--- config.mk ---
export PLATFORM = ihp-sg13g2
export DESIGN_NAME = unidade_mult_div
export DESIGN_NICKNAME = d
export VERILOG_FILES = /design/src/rtl/unidade_mult_div_pkg.sv /design/src/rtl/unidade_mult_div_corretor_sinal.sv /design/src/rtl/unidade_mult_div.sv
export SDC_FILE = /design/constraint.sdc
export NUM_CORES = 1
export LEC_CHECK = 0
export BUFFER_PORTS_ARGS = -buffer_cell sg13g2_buf_2
export CAP_MARGIN = 40
export CORE_MARGIN = 20
export CORE_UTILIZATION = 56
export DETAILED_ROUTE_END_ITERATION = 12
export GPL_TIMING_DRIVEN = 0
export PLACE_DENSITY = 0.79
export SYNTH_ARGS = -nofsm -noshare
export SYNTH_HDL_FRONTEND = slang
export SYNTH_SLANG_ARGS = --single-unit
export TNS_END_PERCENT = 100
--- constraint.sdc ---
create_clock -name Clock -period 5 [get_ports Clock]
set_input_delay 0.25 -clock Clock [delete_from_list [all_inputs] [get_ports Clock]]
set_output_delay 0.25 -clock Clock [all_outputs]
set_load 0.005 [all_outputs]
--- src/rtl/unidade_mult_div_pkg.sv ---
// Shared definitions for the multiply/divide unit: FSM states, opcode encodings
// and small opcode-decode helpers.
package unidade_mult_div_pkg;

   typedef enum logic [1:0] {
      Ocioso  = 2'd0,
      Prepara = 2'd1,
      Calcula = 2'd2,
      Corrige = 2'd3
   } estado_e;

   localparam logic [1:0] OpMult  = 2'b00;
   localparam logic [1:0] OpMultu = 2'b01;
   localparam logic [1:0] OpDiv   = 2'b10;
   localparam logic [1:0] OpDivu  = 2'b11;

   // Bit 0 clear selects the signed flavour of both MULT and DIV.
   function automatic logic op_com_sinal(input logic [1:0] op);
      return ~op[0];
   endfunction

   function automatic logic op_divide(input logic [1:0] op);
      return op[1];
   endfunction

endpackage

--- src/rtl/unidade_mult_div_corretor_sinal.sv ---
// Conditional two's-complement negation, shared by the operand-magnitude and
// result-correction steps of the multiply/divide unit.
module corretor_sinal #(
   parameter int unsigned Largura = 32
) (
   input  logic [Largura-1:0] valor_i,
   input  logic               nega_i,
   output logic [Largura-1:0] resultado_o
);

   localparam logic [Largura-1:0] Um = Largura'(1);

   always_comb begin
      resultado_o = valor_i;
      if (nega_i) begin
         resultado_o = ~valor_i + Um;
      end
   end

endmodule

--- src/rtl/unidade_mult_div.sv ---
// Multi-cycle MULT/MULTU/DIV/DIVU unit with private HI/LO registers; one result
// bit per cycle on unsigned magnitudes, sign fixed up in a final cycle.
module unidade_mult_div
   import unidade_mult_div_pkg::*;
(
   input  logic        Clock,
   input  logic        Reset,
   input  logic        Start,
   input  logic [1:0]  Op,
   input  logic [31:0] OperandoA,
   input  logic [31:0] OperandoB,
   input  logic        EscreveHI,
   input  logic        EscreveLO,
   input  logic [31:0] DadoEscrita,
   output logic        Busy,
   output logic        Done,
   output logic        DivZero,
   output logic [31:0] HI,
   output logic [31:0] LO
);

   estado_e     estado_q, estado_d;
   logic [1:0]  op_q, op_d;
   logic [31:0] a_q, a_d;
   logic [31:0] b_q, b_d;
   logic [31:0] mag_a_q, mag_a_d;
   logic [31:0] mag_b_q, mag_b_d;
   logic        sinal_res_q, sinal_res_d;
   logic        sinal_resto_q, sinal_resto_d;
   logic [63:0] acc_q, acc_d;
   logic [4:0]  cnt_q, cnt_d;
   logic [31:0] hi_q, hi_d;
   logic [31:0] lo_q, lo_d;
   logic        done_q, done_d;
   logic        div_zero_q, div_zero_d;

   logic [31:0] abs_a, abs_b;
   logic [63:0] prod_final;
   logic [31:0] quoc_final, resto_final;
   logic [32:0] soma_mult;
   logic [32:0] resto_desl;
   logic [32:0] tentativa;
   logic        subtrai;
   logic [31:0] resto_novo;

   corretor_sinal #(.Largura(32)) u_abs_a (
      .valor_i     (a_q),
      .nega_i      (op_com_sinal(op_q) & a_q[31]),
      .resultado_o (abs_a)
   );

   corretor_sinal #(.Largura(32)) u_abs_b (
      .valor_i     (b_q),
      .nega_i      (op_com_sinal(op_q) & b_q[31]),
      .resultado_o (abs_b)
   );

   corretor_sinal #(.Largura(64)) u_neg_prod (
      .valor_i     (acc_q),
      .nega_i      (sinal_res_q),
      .resultado_o (prod_final)
   );

   corretor_sinal #(.Largura(32)) u_neg_quoc (
      .valor_i     (acc_q[31:0]),
      .nega_i      (sinal_res_q),
      .resultado_o (quoc_final)
   );

   corretor_sinal #(.Largura(32)) u_neg_resto (
      .valor_i     (acc_q[63:32]),
      .nega_i      (sinal_resto_q),
      .resultado_o (resto_final)
   );

   // Multiply: add into the upper half, then shift the whole product right.
   assign soma_mult = {1'b0, acc_q[63:32]} + (mag_a_q[0] ? {1'b0, mag_b_q} : 33'd0);

   // Divide: partial remainder in acc[63:32], quotient bits enter acc[31:0].
   assign resto_desl = {acc_q[63:32], mag_a_q[31]};
   assign tentativa  = resto_desl - {1'b0, mag_b_q};
   assign subtrai    = resto_desl[32] | ~tentativa[32];
   assign resto_novo = subtrai ? tentativa[31:0] : resto_desl[31:0];

   always_comb begin
      estado_d      = estado_q;
      op_d          = op_q;
      a_d           = a_q;
      b_d           = b_q;
      mag_a_d       = mag_a_q;
      mag_b_d       = mag_b_q;
      sinal_res_d   = sinal_res_q;
      sinal_resto_d = sinal_resto_q;
      acc_d         = acc_q;
      cnt_d         = cnt_q;
      hi_d          = hi_q;
      lo_d          = lo_q;
      done_d        = 1'b0;
      div_zero_d    = 1'b0;

      unique case (estado_q)
         Ocioso: begin
            if (EscreveHI) hi_d = DadoEscrita;
            if (EscreveLO) lo_d = DadoEscrita;
            if (Start) begin
               op_d     = Op;
               a_d      = OperandoA;
               b_d      = OperandoB;
               estado_d = Prepara;
            end
         end
         Prepara: begin
            mag_a_d       = abs_a;
            mag_b_d       = abs_b;
            sinal_res_d   = op_com_sinal(op_q) & (a_q[31] ^ b_q[31]);
            sinal_resto_d = op_com_sinal(op_q) & a_q[31];
            acc_d         = 64'd0;
            cnt_d         = 5'd0;
            estado_d      = Calcula;
         end
         Calcula: begin
            if (op_divide(op_q)) begin
               acc_d   = {resto_novo, acc_q[30:0], subtrai};
               mag_a_d = {mag_a_q[30:0], 1'b0};
            end else begin
               acc_d   = {soma_mult, acc_q[31:1]};
               mag_a_d = {1'b0, mag_a_q[31:1]};
            end
            cnt_d = cnt_q + 5'd1;
            if (cnt_q == 5'd31) estado_d = Corrige;
         end
         Corrige: begin
            done_d = 1'b1;
            if (op_divide(op_q)) begin
               if (b_q == 32'd0) begin
                  hi_d       = a_q;
                  lo_d       = 32'hFFFF_FFFF;
                  div_zero_d = 1'b1;
               end else begin
                  hi_d = resto_final;
                  lo_d = quoc_final;
               end
            end else begin
               hi_d = prod_final[63:32];
               lo_d = prod_final[31:0];
            end
            estado_d = Ocioso;
         end
         default: estado_d = Ocioso;
      endcase
   end

   always_ff @(posedge Clock or posedge Reset) begin
      if (Reset) begin
         estado_q      <= Ocioso;
         op_q          <= 2'b00;
         a_q           <= 32'd0;
         b_q           <= 32'd0;
         mag_a_q       <= 32'd0;
         mag_b_q       <= 32'd0;
         sinal_res_q   <= 1'b0;
         sinal_resto_q <= 1'b0;
         acc_q         <= 64'd0;
         cnt_q         <= 5'd0;
         hi_q          <= 32'd0;
         lo_q          <= 32'd0;
         done_q        <= 1'b0;
         div_zero_q    <= 1'b0;
      end else begin
         estado_q      <= estado_d;
         op_q          <= op_d;
         a_q           <= a_d;
         b_q           <= b_d;
         mag_a_q       <= mag_a_d;
         mag_b_q       <= mag_b_d;
         sinal_res_q   <= sinal_res_d;
         sinal_resto_q <= sinal_resto_d;
         acc_q         <= acc_d;
         cnt_q         <= cnt_d;
         hi_q          <= hi_d;
         lo_q          <= lo_d;
         done_q        <= done_d;
         div_zero_q    <= div_zero_d;
      end
   end

   assign Busy    = (estado_q != Ocioso);
   assign Done    = done_q;
   assign DivZero = div_zero_q;
   assign HI      = hi_q;
   assign LO      = lo_q;

endmodule
After elaboration in Yosys (flattened, before gate mapping)
Index checks and enable logic that the tools add are counted.
Word-level totals
  register bits after elaboration: 269
  bits in latches: 0
  RAM bits: 0
  memory bits (read-only): 0
  input bits: 103
  output and inout bits: 67
  logic and storage cells: 78
  memories kept: 0
Cells by class
  add/subtract/negate cells: 8
  multiply operators: 0
  divide/modulo/power cells: 0
  order comparisons: 0
  eq/ne operators: 8
  shifts and indexed selects: 0
  multiplexer cells: 27
  bitwise gates (word level): 12
  reductions and logical operators: 9
Operator list (number)
  32-bit two-way mux: 13
  32-bit case mux with 2 select lines: 3
  32-bit by 1-bit adder with 32-bit output, second input constant: 4
  64-bit two-way mux: 2
  32-bit NOT: 4
  64-bit case mux with 2 select lines: 1
  64-bit by 1-bit adder with 64-bit output, second input constant: 1
  64-bit NOT: 1
  32-bit by 32-bit adder with 33-bit output: 1
  33-bit by 32-bit subtractor with 33-bit output: 1
  32-bit zero test: 1
  5-bit case mux with 2 select lines: 1
  2-bit inequality test, second input constant: 4
  2-bit case mux with 4 select lines: 1
  2-bit AND reduction: 4
  2-bit nonzero test: 3
  5-bit by 1-bit adder with 5-bit output, second input constant: 1
  5-bit equality test, second input constant: 1
  2-bit equality test, second input constant: 2
  1-bit two-way mux: 4
  2-bit two-way mux: 2
  1-bit AND: 3
  2-bit by 1-bit equality test with 1-bit output, second input constant: 1
  2-bit zero test: 1
  3 further kinds: 4

Depth between registers and ports, before layout
  depth in word-level cells: 6
  mapped depth: 26

Modules after synthesis
A second synthesis with hierarchy kept.
Unflattened totals
  cells, all modules: 3012
  area total of the unflattened synthesis: 40895.3 µm²
Modules (own cells, without submodules)
  unidade_mult_div: instances 1, cells each 2392, area each 33948.0 µm²
  corretor_sinal at u_abs_a ...: instances 4, cells each 98, area each 1103.2 µm²
  corretor_sinal at u_neg_prod: instances 1, cells each 228, area each 2534.7 µm²

Worst setup path after synthesis
No wires, ideal clock.
  kind: reg2reg
  start: register acc_q[0]
  end: register hi_q[11] (netlist: HI[11])
  arrival: 2856 ps
  slack: 2005 ps
  cell stages (with the launch flop): 26
  path through: dfrbpq_1 -> buf_4 -> or4_1 -> buf_4 -> nor4_2 -> nand3_1 -> buf_2 -> or4_1 -> buf_4 -> or4_1 -> buf_2 -> or4_1 -> buf_2 -> or3_1 -> buf_2 -> or3_1 -> buf_4 -> or3_1 -> buf_4 -> nand2b_1 -> buf_2 -> buf_4 -> buf_4 -> o21ai_1 -> xnor2_1 -> a221oi_1
On the way
  cells in the longest elaborated chain, start to end: 5
RTL lines
  start, declared: RTL line unidade_mult_div.sv:30  | logic [63:0] acc_q, acc_d;
  start signal, assigned: RTL line unidade_mult_div.sv:163  | acc_q <= 64'd0;
  start signal, assigned: RTL line unidade_mult_div.sv:178  | acc_q <= acc_d;
  64-bit NOT: RTL line unidade_mult_div_corretor_sinal.sv:16  | resultado_o = ~valor_i + Um;
  64-bit by 1-bit adder with 64-bit output: RTL line unidade_mult_div_corretor_sinal.sv:16
  64-bit two-way mux: RTL line unidade_mult_div_corretor_sinal.sv:15  | if (nega_i) begin
  32-bit two-way mux: RTL line unidade_mult_div.sv:134  | if (op_divide(op_q)) begin
  32-bit case mux with 2 select lines: RTL line unidade_mult_div.sv:101  | unique case (estado_q)
  end signal, assigned: RTL line unidade_mult_div.sv:180  | hi_q <= hi_d;
  end, declared: RTL line unidade_mult_div.sv:32  | logic [31:0] hi_q, hi_d;
No other way between the ends.
A chain may end at the register's enable or synchronous reset.

Worst setup path in the final report
  start: register acc_q[33]
  end: register acc_q[40]
On the way
  cells in the longest elaborated chain, start to end: 6
RTL lines
  33-bit by 32-bit subtractor with 33-bit output: RTL line unidade_mult_div.sv:81  | assign tentativa = resto_desl - {1'b0, mag_b_q};
  1-bit NOT: RTL line unidade_mult_div.sv:82  | assign subtrai = resto_desl[32] | ~tentativa[32];
  1-bit bitwise OR: RTL line unidade_mult_div.sv:82
  32-bit two-way mux: RTL line unidade_mult_div.sv:83  | assign resto_novo = subtrai ? tentativa[31:0] : resto_desl[31:0];
  64-bit two-way mux *: RTL line unidade_mult_div.sv:122  | if (op_divide(op_q)) begin
  64-bit case mux with 2 select lines *: RTL line unidade_mult_div.sv:101
Mark *: on every way between the ends. The rest lies on a longest branch, timed or not.

==> flow_summary.yaml <==
finish:
  areaGrowthSynthToFinish_pct: 14.1
  stdcell_area_um2: 43700
  insertedDiodeCount: 0
  sequential_cell_area_um2: 13200
  multi_input_comb_area_um2: 21400
  drive_gt1_share_pct: 8.46
  fillers: 3536
  final_net_count: 3501
floorplanning:
  num_tap_cells: 0
  dieHeight_um: 301
  initial_core_util_pct: 57.0
  die-area_um2: 90800
  die_w_um: 301
  top_level_ports: 170
  core_area_um2: 67100
  core.rowCount: 68
route:
  routed_via_density: 6.97
  wirelength_um: 112000
  drc_errors: 0
  detail-route-antenna-nets: 0
  firstDrtPassIters: 5
  routed_via_count: 23720
  detailedRoute.firstIterationViolations: 2395
  drt-wirelength-per-cell_um: 32.9
logic_synthesis:
  synth_xor_area_share_pct: 9.45
  synth.distinct_cells: 36
  ys.flop_type: "sg13g2_dfrbpq_1"
  synthMuxAreaShare_pct: 3.41
  ys_seq_area_share_pct: 34.4
  synthesis.area_per_instance_um2: 13.0
  netlist_instances: 2935
  ys_top_cells_by_area: "sg13g2_dfrbpq_1, sg13g2_o21ai_1, sg13g2_nand2_1"
  synth_top_cell_by_area: "sg13g2_dfrbpq_1"
  post-synth-top-area-fraction_pct: 34.4
  synth.most_common_cell: "sg13g2_nand2_1"
  synth-seq-cells: 269
  synth-compound-area-share_pct: 19.7
  synthSimpleGateAreaFrac_pct: 23.3
  syn_area_um2: 38300
  synth_comb_area_leader: "simple AND/OR/NAND/NOR gates"
  synthesis.yosys.warnings: 1
  synthesis.nets: 3038
  synth.cells.most_frequent: "sg13g2_nand2_1, sg13g2_o21ai_1, sg13g2_buf_1, sg13g2_dfrbpq_1, sg13g2_a21oi_1"
global_routing:
  grt_pass1_wl_um: 163000
  pin_count_of_the_biggest_net_entering_global_routing: 11
  overflow: 0
  track_usage_pct: 15.7
  first_global_vias: 21704
  initial_antenna_violation_count: 0
setup_path:
  r2r_slack_ns: 0.61
  critical_path_class: "flip-flop to flip-flop"
  worst_r2r_end: "acc_q[40]"
  timing.critical_path.arrival_ns: 4.58
  timing.reg2reg.worst_path_depth: 24
  crit_required_ns: 5.19
  maximum_fanout_along_the_worst_path: 8
  r2r_start: "acc_q[33]"
  setup.worst_path.start_class: "flip-flop"
  worstSetupEndpointType: "flip-flop"
power:
  p_clk_share_pct: 14.5
  switching_share_pct: 40.2
  power.switching_w: 0.00558
  share_seq_of_total_power_pct: 33.7
  share_comb_of_total_power_pct: 51.8
  ir_worst_vdd_mv: 8.25
  cell_internal_pwr_w: 0.00830
  leak_pwr_nw: 1710
  power.density_nw_per_um2: 318
  totalPowerFinal_w: 0.0139
sta:
  final_hold_viol_count: 0
  slew_violations: 0
  max_slew.worst_pin.slew_ns: 0.386
  maxClockFrequency_ghz: 0.228
  final_period_minus_worst_setup_slack_ns: 4.39
  totalNegativeSetupSlack_ns: 0
  pins_over_their_fanout_limit: 0
  timing.clock.skew_ns: 0.0208
  finalSetupViolations: 0
  worst_slew_margin_rel_pct: 84.6
  grt_setup_unrepaired: "no"
  min_period_over_period_pct: 87.7
place:
  buffer_ports.inserted: 169
  dpl_cell_area_um2: 41600
  hpwlAfterDp_um: 91400
  gp_congestion: 0.548
cts:
  cts_max_level: 3
  clockRootBuffer: "sg13g2_buf_8"
  cts_buffer_depth: 3
  path_clk_slew_ns: 0.03
  cts_post_setup_buffers_inserted: 0
  number_of_buffers_inserted_by_hold_repair_at_cts: 0
  clock_sinks: 269
  latest_clock_arrival_within_the_worst_skew_pair_ns: 0.34
  cts_inserted_buffers: 43
  clock_tree_from_tritoncts: "built"
  cts_resized: 0
min_path:
  hold-path-endpoint: "b_q[3]"
  worst_hold_path_type: "input pin to flip-flop"
  hold_depth: 2
  min-delay-start: "OperandoB[3]"
outcome:
  run_status: "finished, final reports clean"
job:
  drv_cap: 0
## how the worst max path moves through the flow
stage | start | endpoint | slack [ns] | depth (start not counted)
after global placement | Reset | LO[23] | -1.96 | 2
after floorplan | Reset | DivZero | 0.00007 | 1
final | acc_q[33] | acc_q[40] | 0.61 | 24
after global routing | acc_q[33] | acc_q[55] | 0.42 | 24
after detailed placement | acc_q[33] | acc_q[55] | 0.80 | 24
after CTS | acc_q[33] | acc_q[55] | 0.76 | 24
## area by class of cell
cell class                      count  area share, %
Buffer                            386           7.03
Timing Repair Buffer              418           7.65
Sequential cell                   269           30.2
Clock buffer                       50           4.70
Multi-Input combinational cell   2164           49.0
Inverter                          116           1.45
## critical path, stage by stage, from the launching register on
cell	delay, ns
sg13g2_dfrbpq_1	0.17
sg13g2_buf_1	0.09
sg13g2_buf_2	0.10
sg13g2_buf_1	0.19
sg13g2_inv_1	0.17
sg13g2_nand2_1	0.06
sg13g2_nand3_1	0.13
sg13g2_a221oi_1	0.26
sg13g2_a221oi_1	0.21
sg13g2_buf_1	0.19
sg13g2_o21ai_1	0.18
sg13g2_nand4_1	0.15
sg13g2_nand3_1	0.08
sg13g2_buf_2	0.11
sg13g2_a21o_1	0.12
sg13g2_a22oi_1	0.11
sg13g2_nor3_1	0.36
sg13g2_buf_2	0.25
sg13g2_buf_4	0.15
sg13g2_buf_1	0.21
sg13g2_buf_2	0.19
sg13g2_buf_1	0.33
sg13g2_nand2_1	0.16
sg13g2_xnor2_1	0.14
sg13g2_o21ai_1	0.11
## per-stage QoR
stage	instances	util [%]	hold WS, ns	setup WS, ns
4_1_cts	3402	65.0	0.0742	0.758
2_1_floorplan	2935	-	0.270	0.0000675
3_3_place_gp	3104	59.3	0.277	-1.96
3_5_place_dp	3352	62.0	0.281	0.802
5_1_grt	3403	65.0	0.0610	0.418
6_report	3403	65.0	0.106	0.614
## layer usage
metal	global-route usage, %	vias up	routed length [um]	share of wire [%]
Metal2	36.8	10870	47900	43
Metal4	3.36	92	15500	14
Metal5	0	-	458	0.41
Metal3	24.1	1808	47900	43
Metal1	-	10950	-	-
## flip-flops by register name, summed over array words and instances, names as in the netlist
| register | flops |
|---|---|
| LO | 32 |
| DivZero | 1 |
| HI | 32 |
| mag_a_q | 32 |
| op_q | 2 |
| Done | 1 |
| acc_q | 64 |
| sinal_res_q | 1 |
| a_q | 32 |
| b_q | 32 |
| cnt_q | 5 |
| estado_q | 2 |
| mag_b_q | 32 |
| sinal_resto_q | 1 |
## power groups by stage
stage | clock network (W) | registers, W | logic, W
finish | 0.00201 | 0.00468 | 0.00720
global route | 0.00208 | 0.00474 | 0.00776
CTS | 0.00200 | 0.00468 | 0.00698
detailed placement | 0 | 0.00469 | 0.00693
global placement | 0 | 0.00475 | 0.00633
floorplan | 0 | 0.00462 | 0.00472
## cells by family (layout without fill, tap and decap cells)
| group | after synthesis | count (layout) |
|---|---|---|
| flip-flops | 269 | 269 |
| buffers and inverters | 502 | 970 |
| AO/OA/AOI/OAI | 776 | 776 |
| XOR/XNOR | 249 | 249 |
| multiplexers | 72 | 72 |
| AND/OR/NAND/NOR | 1067 | 1067 |
## cell usage in the layout (no fill, tap or decap), types with 5 or more instances in the layout
cell type	netlist	final
sg13g2_nand4_1	14	14
sg13g2_buf_16	0	40
sg13g2_nor2_1	158	158
sg13g2_a22oi_1	59	59
sg13g2_or2_1	31	31
sg13g2_a21o_1	34	34
sg13g2_a221oi_1	50	50
sg13g2_mux2_1	72	72
sg13g2_nor3_1	66	66
sg13g2_buf_4	20	20
sg13g2_xor2_1	85	85
sg13g2_a21oi_1	191	191
sg13g2_buf_2	32	201
sg13g2_inv_1	116	116
sg13g2_xnor2_1	164	164
sg13g2_o21ai_1	442	442
sg13g2_nand2b_1	42	42
sg13g2_nand3b_1	10	10
sg13g2_and3_1	5	5
sg13g2_and4_1	8	8
sg13g2_dfrbpq_1	269	269
sg13g2_nor2b_1	51	51
sg13g2_or4_1	9	9
sg13g2_and2_1	42	42
sg13g2_buf_1	330	579
sg13g2_nand2_1	451	451
sg13g2_nor4_1	15	15
sg13g2_nand3_1	138	138
sg13g2_or3_1	14	14
sg13g2_nor4_2	5	5
sg13g2_buf_8	4	14
(Power assumes the default switching activity.)
